### config.mk
export PLATFORM = ihp-sg13g2
export DESIGN_NAME = b2r_pingpong_converter
export DESIGN_NICKNAME = d
export VERILOG_FILES = /design/src/rtl/b2r_pingpong_converter_pkg.sv /design/src/rtl/b2r_band_buffer.sv /design/src/rtl/b2r_pingpong_converter.sv
export SDC_FILE = /design/constraint.sdc
export NUM_CORES = 1
export LEC_CHECK = 0
export BUFFER_PORTS_ARGS = -buffer_cell sg13g2_buf_2
export CAP_MARGIN = 10
export CORE_ASPECT_RATIO = 1.2
export CORE_MARGIN = 20
export CORE_UTILIZATION = 48
export CTS_CLUSTER_DIAMETER = 150
export DETAILED_ROUTE_END_ITERATION = 8
export PLACE_DENSITY = 0.74
export REMOVE_ABC_BUFFERS = 1
export SKIP_LAST_GASP = 1
export SYNTH_ARGS = -nofsm -noshare
export SYNTH_HDL_FRONTEND = slang
export SYNTH_SLANG_ARGS = --single-unit
### constraint.sdc
create_clock -name clk -period 1.4 [get_ports clk]
set_clock_uncertainty 0.2 [all_clocks]
set_input_delay 0.07 -clock clk [delete_from_list [all_inputs] [get_ports clk]]
set_output_delay 0.07 -clock clk [all_outputs]
set_load 0.03 [all_outputs]
### src/rtl/b2r_pingpong_converter_pkg.sv
// rtl/b2r_pingpong_converter_pkg.sv - shared types and helpers for the block-to-row converter
package b2r_pingpong_converter_pkg;

    typedef enum logic [1:0] {
        BANK_EMPTY,
        BANK_FILLING,
        BANK_FULL,
        BANK_DRAINING
    } bank_state_t;

    // Counter width that never collapses to zero bits for single-entry ranges.
    function automatic int cnt_w(input int n);
        return (n <= 1) ? 1 : $clog2(n);
    endfunction

endpackage

### src/rtl/b2r_band_buffer.sv
// rtl/b2r_band_buffer.sv - one ROWxCOL band of element storage, block write / chunk read
module b2r_band_buffer
    import b2r_pingpong_converter_pkg::*;
#(
    parameter int WIDTH       = 16,
    parameter int BLOCK_SIZE  = 2,
    parameter int CHUNK_SIZE  = 4,
    parameter int NUM_CORES_H = 4,
    parameter int NUM_CORES_V = 2,
    localparam int ROW = NUM_CORES_V * BLOCK_SIZE,
    localparam int COL = NUM_CORES_H * BLOCK_SIZE,
    localparam int CPR = COL / CHUNK_SIZE,
    localparam int BCW = cnt_w(NUM_CORES_H),
    localparam int BRW = cnt_w(NUM_CORES_V),
    localparam int RW  = cnt_w(ROW),
    localparam int CW  = cnt_w(CPR)
) (
    input  logic                                 clk,
    input  logic                                 we,
    input  logic [BRW-1:0]                       wr_br,
    input  logic [BCW-1:0]                       wr_bc,
    input  logic [BLOCK_SIZE*BLOCK_SIZE*WIDTH-1:0] wr_data,
    input  logic [RW-1:0]                        rd_row,
    input  logic [CW-1:0]                        rd_ch,
    output logic [CHUNK_SIZE*WIDTH-1:0]          rd_data
);

    logic [WIDTH-1:0] mem_q [ROW][COL];
    logic [WIDTH-1:0] mem_d [ROW][COL];

    always_comb begin
        mem_d = mem_q;
        if (we) begin
            for (int r = 0; r < BLOCK_SIZE; r++) begin
                for (int c = 0; c < BLOCK_SIZE; c++) begin
                    mem_d[int'(wr_br)*BLOCK_SIZE + r][int'(wr_bc)*BLOCK_SIZE + c] =
                        wr_data[(r*BLOCK_SIZE + c)*WIDTH +: WIDTH];
                end
            end
        end
    end

    // Payload storage carries no reset; validity is tracked by the bank state in the top.
    always_ff @(posedge clk) begin
        mem_q <= mem_d;
    end

    always_comb begin
        rd_data = '0;
        for (int k = 0; k < CHUNK_SIZE; k++) begin
            rd_data[k*WIDTH +: WIDTH] = mem_q[rd_row][int'(rd_ch)*CHUNK_SIZE + k];
        end
    end

endmodule

### src/rtl/b2r_pingpong_converter.sv
// rtl/b2r_pingpong_converter.sv - ping-pong block-to-row reorder between score matmul and softmax
module b2r_pingpong_converter
    import b2r_pingpong_converter_pkg::*;
#(
    parameter int WIDTH       = 16,
    parameter int BLOCK_SIZE  = 2,
    parameter int CHUNK_SIZE  = 4,
    parameter int NUM_CORES_H = 4,
    parameter int NUM_CORES_V = 2,
    localparam int ROW = NUM_CORES_V * BLOCK_SIZE,
    localparam int COL = NUM_CORES_H * BLOCK_SIZE,
    localparam int CPR = COL / CHUNK_SIZE,
    localparam int BCW = cnt_w(NUM_CORES_H),
    localparam int BRW = cnt_w(NUM_CORES_V),
    localparam int RW  = cnt_w(ROW),
    localparam int CW  = cnt_w(CPR)
) (
    input  logic                                   clk,
    input  logic                                   rst,
    input  logic                                   clear,
    input  logic                                   in_valid,
    output logic                                   in_ready,
    input  logic [BLOCK_SIZE*BLOCK_SIZE*WIDTH-1:0] in_data,
    output logic                                   out_valid,
    input  logic                                   out_ready,
    output logic [CHUNK_SIZE*WIDTH-1:0]            out_data,
    output logic                                   out_row_last,
    output logic                                   out_band_last
);

    if ((COL % CHUNK_SIZE) != 0) begin : g_bad_chunk
        $error("b2r_pingpong_converter: COL must be a multiple of CHUNK_SIZE");
    end

    localparam logic [BCW-1:0] BC_MAX  = BCW'(NUM_CORES_H - 1);
    localparam logic [BRW-1:0] BR_MAX  = BRW'(NUM_CORES_V - 1);
    localparam logic [RW-1:0]  ROW_MAX = RW'(ROW - 1);
    localparam logic [CW-1:0]  CH_MAX  = CW'(CPR - 1);

    bank_state_t    state_q [2];
    bank_state_t    state_d [2];
    logic           wr_bank_q, wr_bank_d;
    logic           rd_bank_q, rd_bank_d;
    logic [BCW-1:0] wr_bc_q, wr_bc_d;
    logic [BRW-1:0] wr_br_q, wr_br_d;
    logic [RW-1:0]  rd_row_q, rd_row_d;
    logic [CW-1:0]  rd_ch_q, rd_ch_d;

    logic wr_fire, rd_fire, wr_last;
    logic [CHUNK_SIZE*WIDTH-1:0] rd_data [2];

    assign in_ready      = !rst && (state_q[wr_bank_q] == BANK_EMPTY ||
                                    state_q[wr_bank_q] == BANK_FILLING);
    assign out_valid     = state_q[rd_bank_q] == BANK_FULL ||
                           state_q[rd_bank_q] == BANK_DRAINING;
    assign out_row_last  = out_valid && (rd_ch_q == CH_MAX);
    assign out_band_last = out_row_last && (rd_row_q == ROW_MAX);
    assign out_data      = out_valid ? rd_data[rd_bank_q] : '0;

    assign wr_fire = in_valid && in_ready;
    assign rd_fire = out_valid && out_ready;
    assign wr_last = (wr_bc_q == BC_MAX) && (wr_br_q == BR_MAX);

    // Write and read always target different banks, so both updates can land in one cycle.
    always_comb begin
        state_d   = state_q;
        wr_bank_d = wr_bank_q;
        rd_bank_d = rd_bank_q;
        wr_bc_d   = wr_bc_q;
        wr_br_d   = wr_br_q;
        rd_row_d  = rd_row_q;
        rd_ch_d   = rd_ch_q;

        if (wr_fire) begin
            if (wr_last) begin
                state_d[wr_bank_q] = BANK_FULL;
                wr_bank_d          = !wr_bank_q;
                wr_bc_d            = '0;
                wr_br_d            = '0;
            end else begin
                state_d[wr_bank_q] = BANK_FILLING;
                if (wr_bc_q == BC_MAX) begin
                    wr_bc_d = '0;
                    wr_br_d = wr_br_q + 1'b1;
                end else begin
                    wr_bc_d = wr_bc_q + 1'b1;
                end
            end
        end

        if (rd_fire) begin
            if (out_band_last) begin
                state_d[rd_bank_q] = BANK_EMPTY;
                rd_bank_d          = !rd_bank_q;
                rd_row_d           = '0;
                rd_ch_d            = '0;
            end else begin
                state_d[rd_bank_q] = BANK_DRAINING;
                if (rd_ch_q == CH_MAX) begin
                    rd_ch_d  = '0;
                    rd_row_d = rd_row_q + 1'b1;
                end else begin
                    rd_ch_d = rd_ch_q + 1'b1;
                end
            end
        end

        if (clear) begin
            state_d[0] = BANK_EMPTY;
            state_d[1] = BANK_EMPTY;
            wr_bank_d  = 1'b0;
            rd_bank_d  = 1'b0;
            wr_bc_d    = '0;
            wr_br_d    = '0;
            rd_row_d   = '0;
            rd_ch_d    = '0;
        end
    end

    always_ff @(posedge clk or posedge rst) begin
        if (rst) begin
            state_q[0] <= BANK_EMPTY;
            state_q[1] <= BANK_EMPTY;
            wr_bank_q  <= 1'b0;
            rd_bank_q  <= 1'b0;
            wr_bc_q    <= '0;
            wr_br_q    <= '0;
            rd_row_q   <= '0;
            rd_ch_q    <= '0;
        end else begin
            state_q    <= state_d;
            wr_bank_q  <= wr_bank_d;
            rd_bank_q  <= rd_bank_d;
            wr_bc_q    <= wr_bc_d;
            wr_br_q    <= wr_br_d;
            rd_row_q   <= rd_row_d;
            rd_ch_q    <= rd_ch_d;
        end
    end

    for (genvar b = 0; b < 2; b++) begin : g_bank
        b2r_band_buffer #(
            .WIDTH       (WIDTH),
            .BLOCK_SIZE  (BLOCK_SIZE),
            .CHUNK_SIZE  (CHUNK_SIZE),
            .NUM_CORES_H (NUM_CORES_H),
            .NUM_CORES_V (NUM_CORES_V)
        ) u_buf (
            .clk     (clk),
            .we      (wr_fire && (wr_bank_q == 1'(b))),
            .wr_br   (wr_br_q),
            .wr_bc   (wr_bc_q),
            .wr_data (in_data),
            .rd_row  (rd_row_q),
            .rd_ch   (rd_ch_q),
            .rd_data (rd_data[b])
        );
    end

endmodule
==> results of run 1 <==
-- worst max-delay path, delay by kind of cell, from the launching register on --
kind,cells,cell delay (ps)
buffers and inverters,6,560
and+or+nand+nor,2,250
AOI/OAI and AO/OA,3,290
DFF,1,210
-- layout make-up --
cell class | count | area, µm² | area share (%)
sequential | 1034 | 50700 | 42.8
multi-input combinational | 2095 | 32700 | 27.6
clock buffer | 182 | 8260 | 6.98
inverter | 5 | 29.0 | 0.0245
timing repair buffer | 1104 | 19200 | 16.3
tie | 1024 | 7430 | 6.28
-- per-stage QoR --
| stage | setup WS (ps) | power, W | hold slack, ps | instances | TNS [ps] |
|---|---|---|---|---|---|
| after floorplan | -9160 | 0.0451 | -74.2 | 4158 | -1426650 |
| after global routing | -967 | 0.0759 | 0.925 | 5444 | -124600 |
| final | -630 | 0.0743 | 77.1 | 5444 | -131580 |
| after global placement | -300 | 0.0460 | 19.7 | 4983 | -205550 |
| after detailed placement | -325 | 0.0461 | 22.5 | 4983 | -219370 |
| after CTS | -664 | 0.0742 | 2.15 | 5315 | -53120 |
-- state kept, by name, summed over array words and instances (netlist names) --
register	count
state_q	2
wr_br_q	1
wr_bc_q	2
rd_bank_q	1
rd_row_q	2
wr_bank_q	1
rd_ch_q	1
g_bank.u_buf.mem_q	1024
-- cell usage in the layout, fill, tap and decap left out, drive strengths merged --
cell / netlist / routed
buf: 410 / 1165
dfrbpq: 1034 / 1034
mux2: 1025 / 1025
tiehi: 1 / 1024
o21ai: 322 / 322
nand2b: 262 / 262
mux4: 127 / 127
dlygate4sd3: 0 / 121
a22oi: 105 / 105
a221oi: 48 / 48
nor2b: 43 / 43
nand3: 42 / 42
a21oi: 40 / 40
nand2: 33 / 33
nor2: 21 / 21
nor3: 6 / 6
xor2: 5 / 5
or2: 5 / 5
inv: 5 / 5
xnor2: 3 / 3
nand4: 2 / 2
or3: 2 / 2
and2: 2 / 2
or4: 1 / 1
and3: 1 / 1
-- routing by layer --
metal / vias to the layer above / routed length (µm)
Metal4: 0 / 3990
Metal2: 15100 / 100000
Metal3: 594 / 71200
Metal1: 16600 / -
Metal5: - / 0
-- final timing paths --
check / startpoint / endpoint / slack [ps] / depth (start not counted)
max reg2reg: state_q[1] / g_bank[0].u_buf.mem_q[7] / -300 / 9
min: in_data[52] / g_bank[1].u_buf.mem_q[292] / 80 / 3
min reg2reg: g_bank[0].u_buf.mem_q[50] / g_bank[0].u_buf.mem_q[50] / 110 / 1
max: rd_row_q[0] / out_data[56] / -630 / 11
max in group asynchronous: rst / wr_bc_q[0] / 350 / 5
min in group asynchronous: rst / rd_row_q[0] / 420 / 4
-- kinds of logic after synthesis --
| logic type | after synthesis | synth area share, % |
|---|---|---|
| buf+inv | 415 | 5.83 |
| simple gates | 420 | 4.31 |
| flops | 1034 | 57.4 |
| compound gates | 515 | 5.80 |
| mux | 1152 | 26.5 |
| other cells | 1 | 0.00822 |
| xor+xnor | 8 | 0.132 |
-- repair_timing --
action                                  CTS  global route
endpoints found under the hold margin  1040            52
pin swaps                               124           122
hold buffers                            107            14
setup buffers                            44           127
gates resized for setup                 269           239
setup endpoints to repair               658           528
-- power by group through the flow --
stage / Sequential (W) / Clock [W] / Combinational (W)
2_1_floorplan: 0.0431 / 0 / 0.00205
3_5_place_dp: 0.0434 / 0 / 0.00274
5_1_grt: 0.0432 / 0.0293 / 0.00342
6_report: 0.0431 / 0.0281 / 0.00313
3_3_place_gp: 0.0433 / 0 / 0.00269
4_1_cts: 0.0431 / 0.0282 / 0.00299
==> metrics.txt, run 1 <==
status=finished with violations; failing checks=max-fanout violations, negative setup slack; top post-synthesis cells by area=dfrbpq_1, mux2_1, mux4_1; PD cells=between 600 and 700 mW/mm²; diode count=0; CP required=1130 ps; vias in the first global route=approximately 34,000; worst-margin pin slew=302 ps; GRT Total Usage=under 10%; CTS clk-pin slew, worst paths=approximately 20 ps; Via-to-Cell Ratio=between 5 and 6; Starting Density=between 40 and 50%; H-tree level count=5; switching share of power=about 15%; endpoint class of the critical path=primary output; gpl congestion=0.476; Worst Path Max Fanout=8; crit path DAT=roughly 1800 ps; layout cell share with drive strength beyond 1=between 10% and 20%; post-synthesis average cell area=about 25 µm²; max-fanout violation count=1; post-synthesis cell area=0.0883 mm²; CTS tree=built; die area=between 0.2 and 0.25 mm²; global-route wire length before repair=about 260,000 µm; Max Fclk=around 490 MHz; initial antenna violation count=0; Final Cell Area=0.118 mm²; Startpoint Class=flop; Num CTS Buffers=between 150 and 200; Crit path largest cell delay=~210 ps; library cells used by synthesis=32; Wirelength per Cell=around 32 µm; Vias=about 32,000; DR DRC count=0; io pins=around 140; Final nets=roughly 5,500; top cell type's share of synthesized area=57.4%; combinational power share=about 4.2%; Top Usage Layer GRT=Metal2; Post-DP Area=between 0.1 and 0.15 mm²; Final setup viols=around 1,000; GRT overflow=0; Slowest-stage cell, CP=dfrbpq_2; Max Cap Violations=0; Final Core Density=about two thirds; count leader, synth=dfrbpq_1; Max VDD drop=13.4 mV; Layout area overhead=34.0%; fill count=about 7,700; Slew headroom=between 80% and 90%; max-slew violation count=0; Antenna Nets Post-Route=0; worst setup margin=-630 ps; Metal3 usage=about 15%; final period utilization=145%; Final Hold Fails=0; clock sinks=1,034; Internal Power=about 0.063 W; std cell rows=between 100 and 150; Syn Inst Count=roughly 3,500; DR pass1 iterations=5; Tmin final=between 2000 and 2500 ps; 1st-iter DRT viols=around 1,600; post-synthesis sequential element count=about 1,000; Ys Warns=1; Metal2 GRT Util=between 20 and 30%; crit-path cells=buf_16 -> buf_16 -> buf_1 -> buf_8 -> buf_8 -> nand2b_1 -> o21ai_1 -> a22oi_1 -> nand3_1 -> o21ai_1 -> buf_4; Post-synth top cells=dfrbpq_1, mux2_1, o21ai_1, nand2b_1, buf_1; Metal4 Resource Use GR=less than 1%; sequential-to-total area share from yosys stat=57.4%; Post-Route WL=approximately 180,000 µm; Clock Tree Root=buf_16; Top FF cell, synth=dfrbpq_1; Die Ht=slightly above 500 µm; Tap Cells=0; crit path kind=flop to primary output; Core ar.=~0.18 mm²; Clock power frac=37.8%; # port buffers=roughly 140; LEAKAGE=around 5100 nW; DPL Wire Length=between 100,000 and 150,000 µm; area leader, netlist=dfrbpq_1; Max Buffers Root-to-Sink=4; Seq pwr share=58.0%; largest net degree at the start of global routing=17; clock latency at the later pin of the worst-skew pair=440 ps; Hold WC Path Type=input pin to flop; RSZ-0062 raised after global routing=true; NetSw=0.0111 W; Die X=approximately 430 µm
Note: power is estimated with default switching activity, not from simulation.
==> inputs of run 2 (changes only) <==
--- a/config.mk
+++ b/config.mk
@@ -6,15 +6,14 @@
 export NUM_CORES = 1
 export LEC_CHECK = 0
 export BUFFER_PORTS_ARGS = -buffer_cell sg13g2_buf_2
-export CAP_MARGIN = 10
 export CORE_ASPECT_RATIO = 1.2
 export CORE_MARGIN = 20
 export CORE_UTILIZATION = 48
 export CTS_CLUSTER_DIAMETER = 150
 export DETAILED_ROUTE_END_ITERATION = 8
 export PLACE_DENSITY = 0.74
-export REMOVE_ABC_BUFFERS = 1
 export SKIP_LAST_GASP = 1
+export SLEW_MARGIN = 20
 export SYNTH_ARGS = -nofsm -noshare
 export SYNTH_HDL_FRONTEND = slang
 export SYNTH_SLANG_ARGS = --single-unit
==> run 2 against run 1 <==
The flow still finishes with violations (max-fanout violations, negative setup slack). Non-clock buffer count fell by 65. Final cell count fell by 1.2%. Critical path depth fell by 2.
==> metrics.txt, run 2 (synthesized netlist as in run 1, its figures left out) <==
status=finished with violations (unchanged); failing checks=max-fanout violations, negative setup slack (unchanged); initial antenna violation count=1 (was 0); reg2reg start=state_q[1] (unchanged); Antenna Nets Post-Route=0 (unchanged); crit path kind=flop to primary output (unchanged); max FFs per register=1,024 (unchanged); max-fanout violation count=1 (unchanged); worst-margin pin slew=327 ps (was 302 ps); Layout area overhead=34.4% (was 34.0%); Final nets=5,447 (was 5,512); Tap Cells=0 (unchanged); Post-Route Setup TNS=-157,420 ps (was -131,580 ps); io pins=137 (unchanged); CTS clk-pin slew, worst paths=20 ps (about the same); reg2reg end=g_bank[0].u_buf.mem_q[29] (was g_bank[0].u_buf.mem_q[7]); Worst Path Max Fanout=8 (unchanged); worst path bufs/invs=5 (was 6); Crit path largest cell delay=220 ps (was 210 ps); Hold WC Path Type=input pin to flop (unchanged); global-route wire length before repair=259,000 µm (was 256,000 µm); Worst R2R Path Depth=9 (unchanged); Slowest-stage cell, CP=dfrbpq_2 (unchanged); DR DRC count=0 (unchanged); Worst Hold Depth=3 (unchanged); Max VDD drop=19.3 mV (was 13.4 mV); crit path DAT=1740 ps (was 1760 ps); largest net degree at the start of global routing=17 (unchanged); Final Hold Fails=0 (unchanged); Slew headroom=87.0% (was 87.9%); RSZ-0062 raised after global routing=true (unchanged); CP dominant cell by count=buf_4; Largest delay share family, worst path=buffers and inverters (unchanged); Final Cell Area=0.119 mm² (was 0.118 mm²); CP required=1130 ps (about the same); NetSw=0.0111 W (about the same); most common cell after layout, fill and taps aside=dfrbpq_1 (unchanged); Core ar.=0.182 mm² (unchanged); Hold Path Sink=g_bank[0].u_buf.mem_q[98] (was g_bank[1].u_buf.mem_q[292]); Wirelength per Cell=33.1 µm (was 32.2 µm); crit-path cells=buf_4 -> buf_4 -> buf_4 -> buf_4 -> o21ai_1 -> a22oi_1 -> nand3_1 -> o21ai_1 -> buf_2 (was buf_16 -> buf_16 -> buf_1 -> buf_8 -> buf_8 -> nand2b_1 -> o21ai_1 -> a22oi_1 -> nand3_1 -> o21ai_1 -> buf_4); Die X=432 µm (unchanged); GRT overflow=0 (unchanged); Seq pwr share=58.1% (was 58.0%); Vias=32,000 (was 32,200); Die Ht=510 µm (unchanged); Clock power frac=37.7% (was 37.8%); PD cells=625 mW/mm² (was 628 mW/mm²); combinational power share=4.2% (about the same); Post-Route WL=178,000 µm (was 175,000 µm); Num CTS Buffers=179 (unchanged); CTS tree=built (unchanged); setup slack, reg-to-reg=-240 ps (was -300 ps); diode count=0 (unchanged); Startpoint Class=flop (unchanged); commonest non-fill, non-tap cells in the layout=dfrbpq_1, mux2_1, tiehi (unchanged); die area=0.220 mm² (unchanged); Max Buffers Root-to-Sink=4 (unchanged); Starting Density=48.5% (unchanged); DPL Wire Length=125,000 µm (was 123,000 µm); vias in the first global route=33,800 (was 33,600); 1st-iter DRT viols=1,603 (was 1,568); clock latency at the later pin of the worst-skew pair=400 ps (was 440 ps); gpl congestion=0.477 (was 0.476); final period utilization=144% (was 145%); Clock Tree Root=buf_16 (unchanged); GRT Total Usage=10.0% (was 9.88%); worst setup margin=-611 ps (was -630 ps); std cell rows=123 (unchanged); beginning of the worst hold path=in_data[50] (was in_data[52]); Final setup viols=1,093 (was 996); endpoint class of the critical path=primary output (unchanged); layout cell share with drive strength beyond 1=17.5% (was 17.0%); # port buffers=136 (unchanged); DR pass1 iterations=4 (was 5); Max Fclk=497 MHz (was 493 MHz); max-slew violation count=0 (unchanged); Max Cap Violations=0 (unchanged); Post-DP Area=0.102 mm² (about the same); Via-to-Cell Ratio=5.96 (was 5.92); switching share of power=14.9% (about the same); LEAKAGE=5150 nW (was 5140 nW); most flop-heavy register=g_bank.u_buf.mem_q (unchanged); Tmin final=2010 ps (was 2030 ps); clock sinks=1,034 (unchanged); Internal Power=0.0631 W (was 0.0632 W); H-tree level count=5 (unchanged)
## run 2: per-layer routing
metal | GRT usage [%] | share of wire, % | vias up | routed length, µm
Metal2 | 25.1 | 56 | 15000 | 99500
Metal4 | 0.273 | 2.8 | 10 | 4940
Metal3 | 15.5 | 41 | 620 | 73500
Metal5 | 0 | 0.019 | - | 33
Metal1 | - | - | 16400 | -
## run 2: worst max-delay path by stage
stage | start | endpoint | slack (ps) | cells after the start
after floorplan | wr_bank_q | g_bank[1].u_buf.mem_q[138] | -130 | 10
after global placement | rst | g_bank[1].u_buf.mem_q[310] | -360 | 9
after detailed placement | rd_row_q[0] | out_data[14] | -790 | 10
after CTS | rd_row_q[0] | out_data[36] | -660 | 8
after global routing | rd_row_q[0] | out_data[46] | -770 | 9
final | rd_row_q[0] | out_data[46] | -610 | 9
## run 2: power groups by stage
stage	Combinational (W)	Sequential, W	Clock, W
after CTS	0.00296	0.0431	0.0281
after global routing	0.00338	0.0432	0.0292
after floorplan	0.00226	0.0431	0
final	0.00310	0.0431	0.0280
after global placement	0.00267	0.0433	0
after detailed placement	0.00272	0.0434	0
## run 2: area by class of cell
| cell class | count | area (µm²) |
|---|---|---|
| Clock buffer | 181 | 8210 |
| Clock inverter | 2 | 18.1 |
| Fill cell | 7642 | 63200 |
| Inverter | 5 | 29.0 |
| Multi-Input combinational cell | 2095 | 32700 |
| Sequential cell | 1034 | 50700 |
| Tie cell | 1024 | 7430 |
| Timing Repair Buffer | 1039 | 19600 |
## run 2: repair_timing
action                     4_1_cts  5_1_grt
gates resized for setup        286      267
hold endpoints to repair      1028        0
setup buffers                   59       83
pin swaps                      103      105
cloned                           0        0
setup endpoints to repair      836     1050
hold buffers                    96        0
## run 2: tightest hold or removal path: cells and delay by family
family	cells	cell delay, ps
buffers and inverters	2	450
muxes	1	90
## run 2: per-stage QoR
| stage | hold slack, ps | setup slack [ps] | power (W) | std cells | util (%) |
|---|---|---|---|---|---|
| 2_1_floorplan | 19.9 | -127 | 0.0454 | 4568 | - |
| 3_3_place_gp | 10.7 | -356 | 0.0460 | 4969 | 56.1 |
| 3_5_place_dp | 14.6 | -795 | 0.0461 | 4974 | 56.1 |
| 4_1_cts | 2.92 | -661 | 0.0741 | 5305 | 63.2 |
| 5_1_grt | 7.26 | -771 | 0.0758 | 5380 | 65.2 |
| 6_report | 68.0 | -611 | 0.0742 | 5380 | 65.2 |
